$ cat config.mk
export PLATFORM = ihp-sg13g2
export DESIGN_NAME = unidade_controle_multiciclo
export DESIGN_NICKNAME = d
export VERILOG_FILES = /design/src/rtl/unidade_controle_multiciclo.sv
export SDC_FILE = /design/constraint.sdc
export NUM_CORES = 1
export LEC_CHECK = 0
export BUFFER_PORTS_ARGS = -buffer_cell sg13g2_buf_2
export CORE_AREA = 24 24 111 114
export CTS_BUF_LIST = sg13g2_buf_16
export CTS_CLUSTER_DIAMETER = 60
export DETAILED_ROUTE_END_ITERATION = 6
export DIE_AREA = 0 0 135 138
export PLACE_DENSITY = 0.78
export SYNTH_ARGS = -nofsm -noshare
export SYNTH_HDL_FRONTEND = slang
export SYNTH_SLANG_ARGS = --single-unit
export TNS_END_PERCENT = 5
$ cat constraint.sdc
create_clock -name clk -period 1.8 [get_ports clk]
set_input_delay 0.09 -clock clk [delete_from_list [all_inputs] [get_ports clk]]
set_output_delay 0.09 -clock clk [all_outputs]
set_load 0.02 [all_outputs]
$ cat src/rtl/unidade_controle_multiciclo.sv
// rtl/unidade_controle_multiciclo.sv - multicycle control unit FSM for an RV32 subset datapath
module unidade_controle_multiciclo (
  input  logic        clk,
  input  logic        rst,
  input  logic [6:0]  opcode,
  input  logic [2:0]  funct3,
  input  logic        mem_pronta,
  output logic        escreve_pc,
  output logic        escreve_pc_desvio,
  output logic        escreve_ir,
  output logic        le_mem,
  output logic        escreve_mem,
  output logic        iord,
  output logic        escreve_reg,
  output logic        mem_para_reg,
  output logic [1:0]  ula_src_b,
  output logic [1:0]  op_ula,
  output logic        desvio_beq,
  output logic        desvio_bne,
  output logic [3:0]  estado,
  output logic        instr_ilegal,
  output logic [31:0] instrucoes_concluidas
);

  localparam logic [6:0] OP_R      = 7'b0110011;
  localparam logic [6:0] OP_I      = 7'b0010011;
  localparam logic [6:0] OP_LOAD   = 7'b0000011;
  localparam logic [6:0] OP_STORE  = 7'b0100011;
  localparam logic [6:0] OP_BRANCH = 7'b1100011;

  typedef enum logic [3:0] {
    BUSCA          = 4'd0,
    DECODIFICA     = 4'd1,
    EXEC_R         = 4'd2,
    EXEC_I         = 4'd3,
    CALC_END       = 4'd4,
    ACESSO_LE      = 4'd5,
    ACESSO_ESCREVE = 4'd6,
    ESCRITA_REG    = 4'd7,
    DESVIO         = 4'd8,
    PARADO         = 4'd9
  } estado_t;

  estado_t estado_atual, estado_prox;
  logic    veio_de_leitura;
  logic    retira;

  assign estado = estado_atual;

  // State register; reset abandons any access in flight and restarts at fetch
  always_ff @(posedge clk or posedge rst) begin
    if (rst) estado_atual <= BUSCA;
    else     estado_atual <= estado_prox;
  end

  // Load flag, sticky illegal flag and retired-instruction counter
  always_ff @(posedge clk or posedge rst) begin
    if (rst) begin
      veio_de_leitura       <= 1'b0;
      instr_ilegal          <= 1'b0;
      instrucoes_concluidas <= 32'd0;
    end else begin
      if (estado_atual == ACESSO_LE)  veio_de_leitura <= 1'b1;
      else if (estado_atual == BUSCA) veio_de_leitura <= 1'b0;
      if (estado_prox == PARADO) instr_ilegal <= 1'b1;
      if (retira) instrucoes_concluidas <= instrucoes_concluidas + 32'd1;
    end
  end

  // Next-state and control outputs; outputs forced low while reset is held
  always_comb begin
    estado_prox       = estado_atual;
    retira            = 1'b0;
    escreve_pc        = 1'b0;
    escreve_pc_desvio = 1'b0;
    escreve_ir        = 1'b0;
    le_mem            = 1'b0;
    escreve_mem       = 1'b0;
    iord              = 1'b0;
    escreve_reg       = 1'b0;
    mem_para_reg      = 1'b0;
    ula_src_b         = 2'b00;
    op_ula            = 2'b00;
    desvio_beq        = 1'b0;
    desvio_bne        = 1'b0;
    case (estado_atual)
      BUSCA: begin
        le_mem = 1'b1;
        if (mem_pronta) begin
          escreve_ir  = 1'b1;
          escreve_pc  = 1'b1;
          estado_prox = DECODIFICA;
        end
      end
      DECODIFICA: begin
        case (opcode)
          OP_R:               estado_prox = EXEC_R;
          OP_I:               estado_prox = EXEC_I;
          OP_LOAD, OP_STORE:  estado_prox = CALC_END;
          OP_BRANCH:          estado_prox = DESVIO;
          default:            estado_prox = PARADO;
        endcase
      end
      EXEC_R: begin
        ula_src_b   = 2'b00;
        op_ula      = 2'b10;
        estado_prox = ESCRITA_REG;
      end
      EXEC_I: begin
        ula_src_b   = 2'b10;
        op_ula      = 2'b00;
        estado_prox = ESCRITA_REG;
      end
      CALC_END: begin
        ula_src_b   = 2'b10;
        op_ula      = 2'b01;
        estado_prox = (opcode == OP_LOAD) ? ACESSO_LE : ACESSO_ESCREVE;
      end
      ACESSO_LE: begin
        le_mem = 1'b1;
        iord   = 1'b1;
        if (mem_pronta) estado_prox = ESCRITA_REG;
      end
      ACESSO_ESCREVE: begin
        escreve_mem = 1'b1;
        iord        = 1'b1;
        if (mem_pronta) begin
          estado_prox = BUSCA;
          retira      = 1'b1;
        end
      end
      ESCRITA_REG: begin
        escreve_reg  = 1'b1;
        mem_para_reg = veio_de_leitura;
        estado_prox  = BUSCA;
        retira       = 1'b1;
      end
      DESVIO: begin
        // PC already holds PC+4 here; the datapath uses its latched old PC
        ula_src_b         = 2'b00;
        op_ula            = 2'b11;
        escreve_pc_desvio = 1'b1;
        if (funct3 == 3'b001) desvio_bne = 1'b1;
        else                  desvio_beq = 1'b1;
        estado_prox = BUSCA;
        retira      = 1'b1;
      end
      PARADO: begin
        estado_prox = PARADO;
      end
      default: begin
        estado_prox = BUSCA;
      end
    endcase
    if (rst) begin
      escreve_pc        = 1'b0;
      escreve_pc_desvio = 1'b0;
      escreve_ir        = 1'b0;
      le_mem            = 1'b0;
      escreve_mem       = 1'b0;
      iord              = 1'b0;
      escreve_reg       = 1'b0;
      mem_para_reg      = 1'b0;
      ula_src_b         = 2'b00;
      op_ula            = 2'b00;
      desvio_beq        = 1'b0;
      desvio_bne        = 1'b0;
    end
  end

endmodule
# Yosys cells after proc, flatten, opt, wreduce, memory -nomap -nowiden
# Index checks and enable logic that the tools add are counted.
[classes]
n_addsub = 1
n_eq_ne = 16
muxes = 34
reduce_logical = 8
[op_table]
columns = ["op", "count"]
rows = [
  ["adder 32 x 1 -> 32 bit (second input constant)", 1],
  ["one-hot mux 4 bit (7 select lines)", 1],
  ["two-way mux 1 bit", 23],
  ["equality test 4 x 3 -> 1 bit (second input constant)", 4],
  ["one-hot mux 4 bit (4 select lines)", 1],
  ["equality test 7 x 6 -> 1 bit (second input constant)", 2],
  ["equality test 4 bit (second input constant)", 3],
  ["two-way mux 4 bit", 3],
  ["OR reduction 2 bit", 6],
  ["equality test 4 x 2 -> 1 bit (second input constant)", 2],
  ["two-way mux 2 bit", 4],
  ["equality test 7 x 2 -> 1 bit (second input constant)", 1],
  ["equality test 7 x 5 -> 1 bit (second input constant)", 1],
  ["equality test 7 bit (second input constant)", 1],
  ["one-hot mux 2 bit (3 select lines)", 1],
  ["equality test 4 x 1 -> 1 bit (second input constant)", 1],
  ["logical NOT 4 bit", 1],
  ["equality test 3 x 1 -> 1 bit (second input constant)", 1],
  ["one-hot mux 1 bit (2 select lines)", 1],
  ["nonzero test 2 bit", 1],
]
[word_totals]
regBits = 38
out_inout_bits = 51

# Depth between registers and ports, before layout
# Gate-level depths: netlist of the first run.
[logic_depth]
depth_word = 5
ltp_mapped = 6
ltp_nobuf = 5

# Worst setup path after synthesis of the first run
# Ideal clock, no wire load.
[synth_timing]
path_type = "in2out"
from = "input rst"
to = "output mem_para_reg"
arrival_ns = 1.268
path_slack_ns = 0.442
cell_stages = 4
n_path_buf = 0
path_cell_list = "inv_1 > nand2_1 > nor2_1 > and2_1"
[synth_via]
elab_chain_len = 1
[synth_lines]
columns = ["item", "line_no", "source"]
rows = [
  ["start: declaration", "4", "input logic rst,"],
  ["two-way mux 1 bit", "155", "if (rst) begin"],
  ["end: declaration", "15", "output logic mem_para_reg,"],
]
# No other way between the ends.

# Worst setup path after layout of the first run
[layout_timing]
from = "register instrucoes_concluidas[13]"
to = "register instrucoes_concluidas[31]"
[layout_via]
elab_chain_len = 1
[layout_lines]
columns = ["item", "line_no", "source"]
rows = [
  ["start: declaration", "22", "output logic [31:0] instrucoes_concluidas"],
  ["start signal: assignment", "66", "if (retira) instrucoes_concluidas <= instrucoes_concluidas + 32'd1;"],
  ["adder 32 x 1 -> 32 bit", "66", ""],
]
# No other way between the ends.
# A chain may end at the register's enable or synchronous reset.

==> flow_metrics.env, run 1 <==
export IMPL_power_per_cell_area_nw_per_um2=633
export IMPL_fin_crit_ns=1.41
export IMPL_drive_gt1_share_pct=27.7
export IMPL_grt_pass1_vias=1763
export IMPL_wl_per_cell_um=25.5
export IMPL_cp_max_fo=7
export IMPL_hold_buffers=0
export IMPL_setup_viol=0
export IMPL_syn_avg_cell_area_um2=17.3
export IMPL_fp_dieArea_um2=18600
export IMPL_numCtsBuffers=9
export IMPL_cts_setup_buffers=0
export IMPL_port_buffers=62
export IMPL_power_mw=2.96
export IMPL_fp_dieW_um=135
export IMPL_grtUsagemetal3_pct=8.38
export IMPL_grt_busiest_layer="Metal2"
export IMPL_fmax_mhz=709
export IMPL_ir_drop_uv=10100
export IMPL_drt_iter0_drc=88
export IMPL_seq_area_frac_synth_pct=50.6
export IMPL_syn_nets=226
export IMPL_num_rows=23
export IMPL_dr_pass1_iters=4
export IMPL_grtUsagemetal2_pct=14.5
export IMPL_start_util_pct=48.7
export IMPL_hp_class="in -> async"
export IMPL_vias=1672
export IMPL_routabilityCongestion=0.555
export IMPL_antenna_cells=0
export IMPL_hold_viol=0
export IMPL_ant_nets=0
export IMPL_worst_hold_slack_ns=0.199
export IMPL_worst_pin_slew_ns=0.366
export IMPL_syn_inst=213
export IMPL_slew_violations=0
export IMPL_cts_root_buf="buf_16"
export IMPL_metal4_usage_pct=0
export IMPL_hpwl_um=5900
export IMPL_cp_data_required_time_ns=1.83
export IMPL_nWellTaps=0
export IMPL_fin_setup_tns_ns=0
export IMPL_clock_sinks=38
export IMPL_die_y_um=138
export IMPL_p_leak_nw=212
export IMPL_drv_fanout=0
export IMPL_critPathLaunchType="flop"
export IMPL_finalNetCount=302
export IMPL_cts_buffer_depth=2
export IMPL_critPathKind="reg -> reg"
export IMPL_ys_ff_latch=38
export IMPL_status="finished clean"
export IMPL_relSlewSlack_pct=85.4
export IMPL_grt_pass1_wl_um=11500
export IMPL_cts_htree_levels=3
export IMPL_vias_per_cell=5.79
export IMPL_clkSlewWorstSetupHoldPaths_ns=0.02
export IMPL_fin_skew_ns=0.00185
export IMPL_cp_end_kind="flop"
export IMPL_areaGrowthSynthToFinish_pct=26.9
export IMPL_ys_warn_count=1
export IMPL_overflow=0
export IMPL_io_pin_count=64
export IMPL_core_area_um2=7550
export IMPL_ys_flop_type="dfrbpq_1"
export IMPL_max_cap_violations=0
export IMPL_critPathArrivalTime_ns=1.44
export IMPL_grtUsageTotal_pct=5.56
export IMPL_grt_max_degree=9
export IMPL_antenna_found_initial=0
export IMPL_cts_tree="done"
export IMPL_clk_latency_ns=0.16
export IMPL_routed_wl_um=7370
export IMPL_cts_resized=0
export IMPL_rsz0062_at_grt="false"
export IMPL_syn_area_um2=3680
export IMPL_finalCritPeriodShare_pct=78.4
export IMPL_synth_distinct_cells=28
export IMPL_drc=0
## cells in the final DEF (no fill, tap or decap), types with 3 or more instances in the layout
cell type  synthesis  final
a21oi_1            6      6
buf_1              6     11
buf_16             0      9
buf_2              0     62
dfrbpq_1          38     38
inv_1             15     17
nand2_1           16     16
nand2b_1           5      5
nand3_1           11     11
nand4_1            9      9
nor2_1            14     14
nor2b_1            4      4
nor3_1            16     16
nor4_1             5      5
nor4_2             5      5
o21ai_1            6      6
or2_1              3      3
or3_1              4      4
xnor2_1           21     21
xor2_1            13     13
## state kept, by name, summed over array words and instances (netlist names)
signal	count
instrucoes_concluidas	32
instr_ilegal	1
estado	4
veio_de_leitura	1
## layer usage
metal | vias up | routed length, um | share of wire, %
Metal3 | 37 | 3160 | 43
Metal4 | 5 | 213 | 2.9
Metal2 | 722 | 3960 | 54
Metal1 | 908 | - | -
Metal5 | - | 29 | 0.39
## worst paths after layout
check,startpoint,to,slack [ns],cells past startpoint
min in group clk,opcode[4],estado[2]$_DFF_PP0_,0.23,3
max in group asynchronous,rst,instrucoes_concluidas[31]$_DFFE_PP0P_,1.06,4
min,rst,estado[1]$_DFF_PP0_,0.20,2
max,instrucoes_concluidas[13]$_DFFE_PP0P_,instrucoes_concluidas[31]$_DFFE_PP0P_,0.39,6
min reg2reg,instr_ilegal$_DFFE_PP0P_,instr_ilegal$_DFFE_PP0P_,0.28,1
max reg2reg,instrucoes_concluidas[13]$_DFFE_PP0P_,instrucoes_concluidas[31]$_DFFE_PP0P_,0.39,6
## logic make-up (layout without fill, tap and decap cells)
group                  Yosys count  count (layout)  synth area share [%]
buffers and inverters           23              99                  4.19
AND/OR/NAND/NOR                101             101                  27.2
flip-flops                      38              38                  50.6
other                            1               1                 0.197
XOR/XNOR                        34              34                  13.4
AO/OA/AOI/OAI                   16              16                  4.44
## critical path: stages (launching register included)
cell	delay (ns)
dfrbpq_1	0.21
nand2_1	0.17
nor3_2	0.18
nand4_1	0.17
buf_1	0.19
nor4_2	0.20
xor2_1	0.15
## power by group
part | switching, mW | internal, mW
sequential | 0.0893 | 1.28
combinational | 0.354 | 0.247
clock | 0.263 | 0.728
total | 0.706 | 2.25
## final cells by class
class | instances | area (um^2)
Tie cell | 1 | 7.26
Timing Repair Buffer | 73 | 642
Inverter | 15 | 81.6
Multi-Input combinational cell | 151 | 1660
Sequential cell | 38 | 1860
Clock inverter | 2 | 10.9
Clock buffer | 9 | 408
Fill cell | 380 | 2880
## Yosys cell counts, types with 3 or more instances
cell type,count,area [um^2]
dfrbpq_1,38,1860
xnor2_1,21,305
nand2_1,16,116
nor3_1,16,145
inv_1,15,81.6
nor2_1,14,102
xor2_1,13,189
nand3_1,11,99.8
nand4_1,9,98.0
a21oi_1,6,54.4
buf_1,6,43.5
o21ai_1,6,54.4
nand2b_1,5,45.4
nor4_1,5,54.4
nor4_2,5,109
nor2b_1,4,36.3
or3_1,4,50.8
or2_1,3,27.2
## stage by stage
step                      setup slack, ns  area, um^2  std cells  utilization, %
final                               0.389        4670        289            61.8
after global routing                0.200        4670        289            61.8
after CTS                           0.375        4670        289            61.8
after detailed placement            0.387        4250        278            56.3
after global placement              0.518        4250        278            56.3
after floorplan                     0.442        3680        213               -
Power figures use the tool's default switching activity.
==> run 2, diff against run 1 <==
Clock period 1.8 ns to 1.3 ns, I/O delays scaled along.
==> flow_metrics.env, run 2 (same netlist as run 1, synthesis figures left out) <==
export IMPL_status="finished clean"
export IMPL_p_leak_nw=203
export IMPL_start_util_pct=48.7
export IMPL_grt_pass1_vias=1850
export IMPL_antenna_cells=0
export IMPL_drc=0
export IMPL_drt_iter0_drc=100
export IMPL_final_cell_mix="63 x buf_2, 38 x dfrbpq_1, 24 x buf_1, 21 x xnor2_1, 16 x inv_1"
export IMPL_worst_pin_slew_ns=0.283
export IMPL_dr_pass1_iters=4
export IMPL_hpwl_um=6270
export IMPL_fmax_mhz=809
export IMPL_clkSlewWorstSetupHoldPaths_ns=0.02
export IMPL_io_pin_count=64
export IMPL_overflow=0
export IMPL_grt_max_degree=9
export IMPL_finalNetCount=318
export IMPL_fin_setup_tns_ns=0
export IMPL_critPathKind="reg -> reg"
export IMPL_drive_gt1_share_pct=28.5
export IMPL_critPathLaunchType="flop"
export IMPL_port_buffers=62
export IMPL_areaGrowthSynthToFinish_pct=30.9
export IMPL_fin_crit_ns=1.24
export IMPL_relSlewSlack_pct=88.7
export IMPL_fp_dieArea_um2=18600
export IMPL_ant_nets=0
export IMPL_setup_viol=0
export IMPL_hold_buffers=0
export IMPL_critPathArrivalTime_ns=1.26
export IMPL_max_cap_violations=0
export IMPL_vias=1745
export IMPL_metal2Wirelength_um=4420
export IMPL_core_area_um2=7550
export IMPL_grtUsageTotal_pct=5.86
export IMPL_cp_end_kind="flop"
export IMPL_fp_dieW_um=135
export IMPL_hold_viol=0
export IMPL_cp_data_required_time_ns=1.32
export IMPL_wl_metal3_um=3160
export IMPL_regMostFlops="instrucoes_concluidas"
export IMPL_routed_wl_um=7830
export IMPL_cts_root_buf="buf_16"
export IMPL_final_core_util_pct=63.8
export IMPL_fin_skew_ns=0.00396
export IMPL_slew_violations=0
export IMPL_cp_max_fo=5
export IMPL_num_rows=23
export IMPL_rsz0062_at_grt="true"
export IMPL_ir_drop_uv=5030
export IMPL_layout_commonest_cell="buf_2"
export IMPL_cts_htree_levels=3
export IMPL_hp_class="in -> async"
export IMPL_numCtsBuffers=9
export IMPL_topRoutingLayerUsed="Metal4"
export IMPL_antenna_found_initial=0
export IMPL_vias_per_cell=5.72
export IMPL_finalCritPeriodShare_pct=95.0
export IMPL_clk_latency_ns=0.16
export IMPL_cts_tree="done"
export IMPL_wl_per_cell_um=25.7
export IMPL_power_per_cell_area_nw_per_um2=863
export IMPL_die_y_um=138
export IMPL_cts_buffer_depth=2
export IMPL_largest_reg_flops=32
export IMPL_metal4WireLength_um=256
export IMPL_worst_hold_slack_ns=0.185
export IMPL_nWellTaps=0
export IMPL_routabilityCongestion=0.554
export IMPL_clock_sinks=38
export IMPL_drv_fanout=0
export IMPL_grt_pass1_wl_um=12100
[run 2: per-stage QoR]
step | setup WS (ns) | instance area (um^2) | instances | power, mW
floorplan | 0.0606 | 3680 | 213 | 2.44
global placement | 0.103 | 4350 | 292 | 2.76
detailed placement | 0.0245 | 4350 | 292 | 2.77
CTS | 0.000631 | 4770 | 303 | 4.18
global route | -0.0533 | 4820 | 305 | 4.33
finish | 0.0644 | 4820 | 305 | 4.15
[run 2: final cells by class]
cell class,instances,area [um^2]
tie,1,7.26
sequential,38,1860
clock buffer,9,408
inverter,15,83.5
fill,382,2740
clock inverter,2,10.9
timing repair buffer,89,775
multi-input combinational,151,1670
[run 2: path summary, 6_finish.rpt]
check                                                     start                                     to  slack (ns)  cells past startpoint
max in group asynchronous                                   rst   instrucoes_concluidas[0]$_DFFE_PP0P_        0.65                      4
hold / removal                                              rst  instrucoes_concluidas[28]$_DFFE_PP0P_        0.18                      2
min in group clk                                      opcode[4]                    estado[2]$_DFF_PP0_        0.19                      3
setup / recovery           instrucoes_concluidas[4]$_DFFE_PP0P_  instrucoes_concluidas[16]$_DFFE_PP0P_        0.06                      7
setup reg to reg           instrucoes_concluidas[4]$_DFFE_PP0P_  instrucoes_concluidas[16]$_DFFE_PP0P_        0.06                      7
hold reg to reg                        instr_ilegal$_DFFE_PP0P_               instr_ilegal$_DFFE_PP0P_        0.28                      1
[run 2: layer usage]
| layer | global-route usage, % | vias to the layer above |
|---|---|---|
| Metal5 | 0 | - |
| Metal1 | - | 939 |
| Metal2 | 15.6 | 769 |
| Metal3 | 8.45 | 37 |
| Metal4 | 0.145 | 0 |
[run 2: power breakdown]
part | internal, mW | switching (mW) | total, mW
combinational | 0.368 | 0.529 | 0.896
sequential | 1.77 | 0.100 | 1.87
clock | 1.01 | 0.384 | 1.39
[run 2: repair_timing]
item | 4_1_cts | 5_1_grt
gates resized for setup | 0 | 5
setup buffers | 0 | 2
setup endpoints to repair | 0 | 14
endpoints found under the hold margin | 0 | 0
[run 2: critical path, stage by stage (launching register included)]
cell and delay [ns]:
dfrbpq_1 0.21, nand3_1 0.11, buf_1 0.11, nor4_1 0.21, o21ai_1 0.09, buf_4 0.10
nor3_1 0.12, xor2_1 0.14
==> run 3, diff against run 2 <==
Settings changed: CELL_PAD_IN_SITES_DETAIL_PLACEMENT from default to 1, CELL_PAD_IN_SITES_GLOBAL_PLACEMENT from default to 1, CORE_AREA 24 24 111 114 to 24 24 120 123, DIE_AREA 0 0 135 138 to 0 0 144 147, PLACE_DENSITY 0.78 to 0.81.
==> flow_metrics.env, run 3 (same netlist as run 1, synthesis figures left out) <==
export IMPL_fmax_mhz=818
export IMPL_overflow=0
export IMPL_power_per_cell_area_nw_per_um2=851
export IMPL_port_buffers=62
export IMPL_hold_buffers=0
export IMPL_rr_startpoint="estado[1]$_DFF_PP0_"
export IMPL_hold_viol=0
export IMPL_wl_metal3_um=3530
export IMPL_cp_max_fo=6
export IMPL_hpwl_um=6930
export IMPL_vias=1795
export IMPL_fp_dieW_um=144
export IMPL_largest_reg_flops=32
export IMPL_fin_skew_ns=0.00293
export IMPL_fin_crit_ns=1.22
export IMPL_start_util_pct=40.6
export IMPL_r2r_end="instrucoes_concluidas[20]$_DFFE_PP0P_"
export IMPL_finalCritPeriodShare_pct=94.1
export IMPL_ff2ff_setup_slack_ns=0.08
export IMPL_final_core_util_pct=54.6
export IMPL_cp_end_kind="flop"
export IMPL_routabilityCongestion=0.538
export IMPL_layout_commonest_cell="buf_2"
export IMPL_die_y_um=147
export IMPL_status="finished clean"
export IMPL_areaGrowthSynthToFinish_pct=34.7
export IMPL_routed_wl_um=9050
export IMPL_metal4WireLength_um=68
export IMPL_ir_drop_uv=11500
export IMPL_drt_iter0_drc=124
export IMPL_layout_cells_non_filler=322
export IMPL_critPathLaunchType="flop"
export IMPL_drv_fanout=0
export IMPL_critPathArrivalTime_ns=1.26
export IMPL_cts_htree_levels=3
export IMPL_fp_dieArea_um2=21200
export IMPL_num_rows=25
export IMPL_relSlewSlack_pct=89.5
export IMPL_power_mw=4.21
export IMPL_grtUsageTotal_pct=5.79
export IMPL_drc=0
export IMPL_clk_latency_ns=0.16
export IMPL_r2r_cells=7
export IMPL_nWellTaps=0
export IMPL_cts_root_buf="buf_16"
export IMPL_wl_per_cell_um=28.1
export IMPL_ant_nets=0
export IMPL_antenna_cells=0
export IMPL_cts_buffer_depth=2
export IMPL_vias_per_cell=5.57
export IMPL_topRoutingLayerUsed="Metal4"
export IMPL_slew_violations=0
export IMPL_critPathKind="reg -> reg"
export IMPL_p_leak_nw=257
export IMPL_worst_hold_slack_ns=0.197
export IMPL_dr_pass1_iters=4
export IMPL_max_cap_violations=0
export IMPL_post_place_cells=298
export IMPL_clock_sinks=38
export IMPL_rsz0062_at_grt="true"
export IMPL_setup_viol=0
export IMPL_worst_pin_slew_ns=0.264
export IMPL_clkSlewWorstSetupHoldPaths_ns=0.02
export IMPL_drive_gt1_share_pct=28.6
export IMPL_io_pin_count=64
export IMPL_regMostFlops="instrucoes_concluidas"
export IMPL_final_cell_mix="66 x buf_2, 38 x buf_1, 36 x dfrbpq_1, 21 x xnor2_1"
export IMPL_grt_pass1_wl_um=13700
export IMPL_grt_pass1_vias=1900
export IMPL_numCtsBuffers=9
export IMPL_metal2Wirelength_um=5450
export IMPL_finalNetCount=335
export IMPL_grt_max_degree=9
export IMPL_cts_tree="done"
export IMPL_cp_data_required_time_ns=1.34
export IMPL_hp_class="in -> async"
export IMPL_core_area_um2=9070
export IMPL_antenna_found_initial=0
==> run 3: worst max path at each step <==
stage / endpoint / depth (start not counted) / startpoint
6_report: instrucoes_concluidas[20]$_DFFE_PP0P_ / 7 / estado[1]$_DFF_PP0_
5_1_grt: instrucoes_concluidas[20]$_DFFE_PP0P_ / 7 / instrucoes_concluidas[10]$_DFFE_PP0P_
4_1_cts: instrucoes_concluidas[21]$_DFFE_PP0P_ / 6 / estado[2]$_DFF_PP0_
3_5_place_dp: instrucoes_concluidas[31]$_DFFE_PP0P_ / 5 / instrucoes_concluidas[4]$_DFFE_PP0P_
3_3_place_gp: instrucoes_concluidas[30]$_DFFE_PP0P_ / 5 / instrucoes_concluidas[4]$_DFFE_PP0P_
2_1_floorplan: instrucoes_concluidas[31]$_DFFE_PP0P_ / 6 / estado[2]$_DFF_PP0_
==> run 3: worst max-delay path: stages (launching register included) <==
cell      delay [ns]
dfrbpq_1        0.22
nor2_1          0.12
nand4_1         0.17
buf_2           0.14
a21oi_2         0.14
buf_1           0.12
nand3_1         0.10
xnor2_1         0.10
==> run 3: cell type report <==
type                            instances  area, um^2
Inverter                               15        83.5
Sequential cell                        38        1870
Fill cell                             618        4120
Timing Repair Buffer                  106         904
Clock buffer                            9         408
Tie cell                                1        7.26
Clock inverter                          2        10.9
Multi-Input combinational cell        151        1680
==> run 3: power by group <==
group | switching [mW] | total (mW) | internal (mW)
logic | 0.569 | 0.954 | 0.385
registers | 0.105 | 1.87 | 1.77
clock network | 0.380 | 1.39 | 1.01
==> run 3: timing repair <==
action	in CTS	in global routing
endpoints found under the setup margin	1	15
pin swaps	0	11
setup buffers	0	13
gates resized for setup	2	9
==> run 3: layer usage <==
metal	vias to the layer above	track usage, %
Metal2	812	16.4
Metal5	-	0
Metal3	11	7.77
Metal4	0	0.151
Metal1	972	-
==> run 3: metrics by stage <==
step	setup TNS [ns]	cell area, um^2	worst slack (ns)
after floorplan	0	3680	0.0606
after global routing	-0.138	4960	-0.0357
after CTS	0	4820	0.00775
after global placement	0	4400	0.0805
after detailed placement	0	4400	0.0102
final	0	4960	0.0770
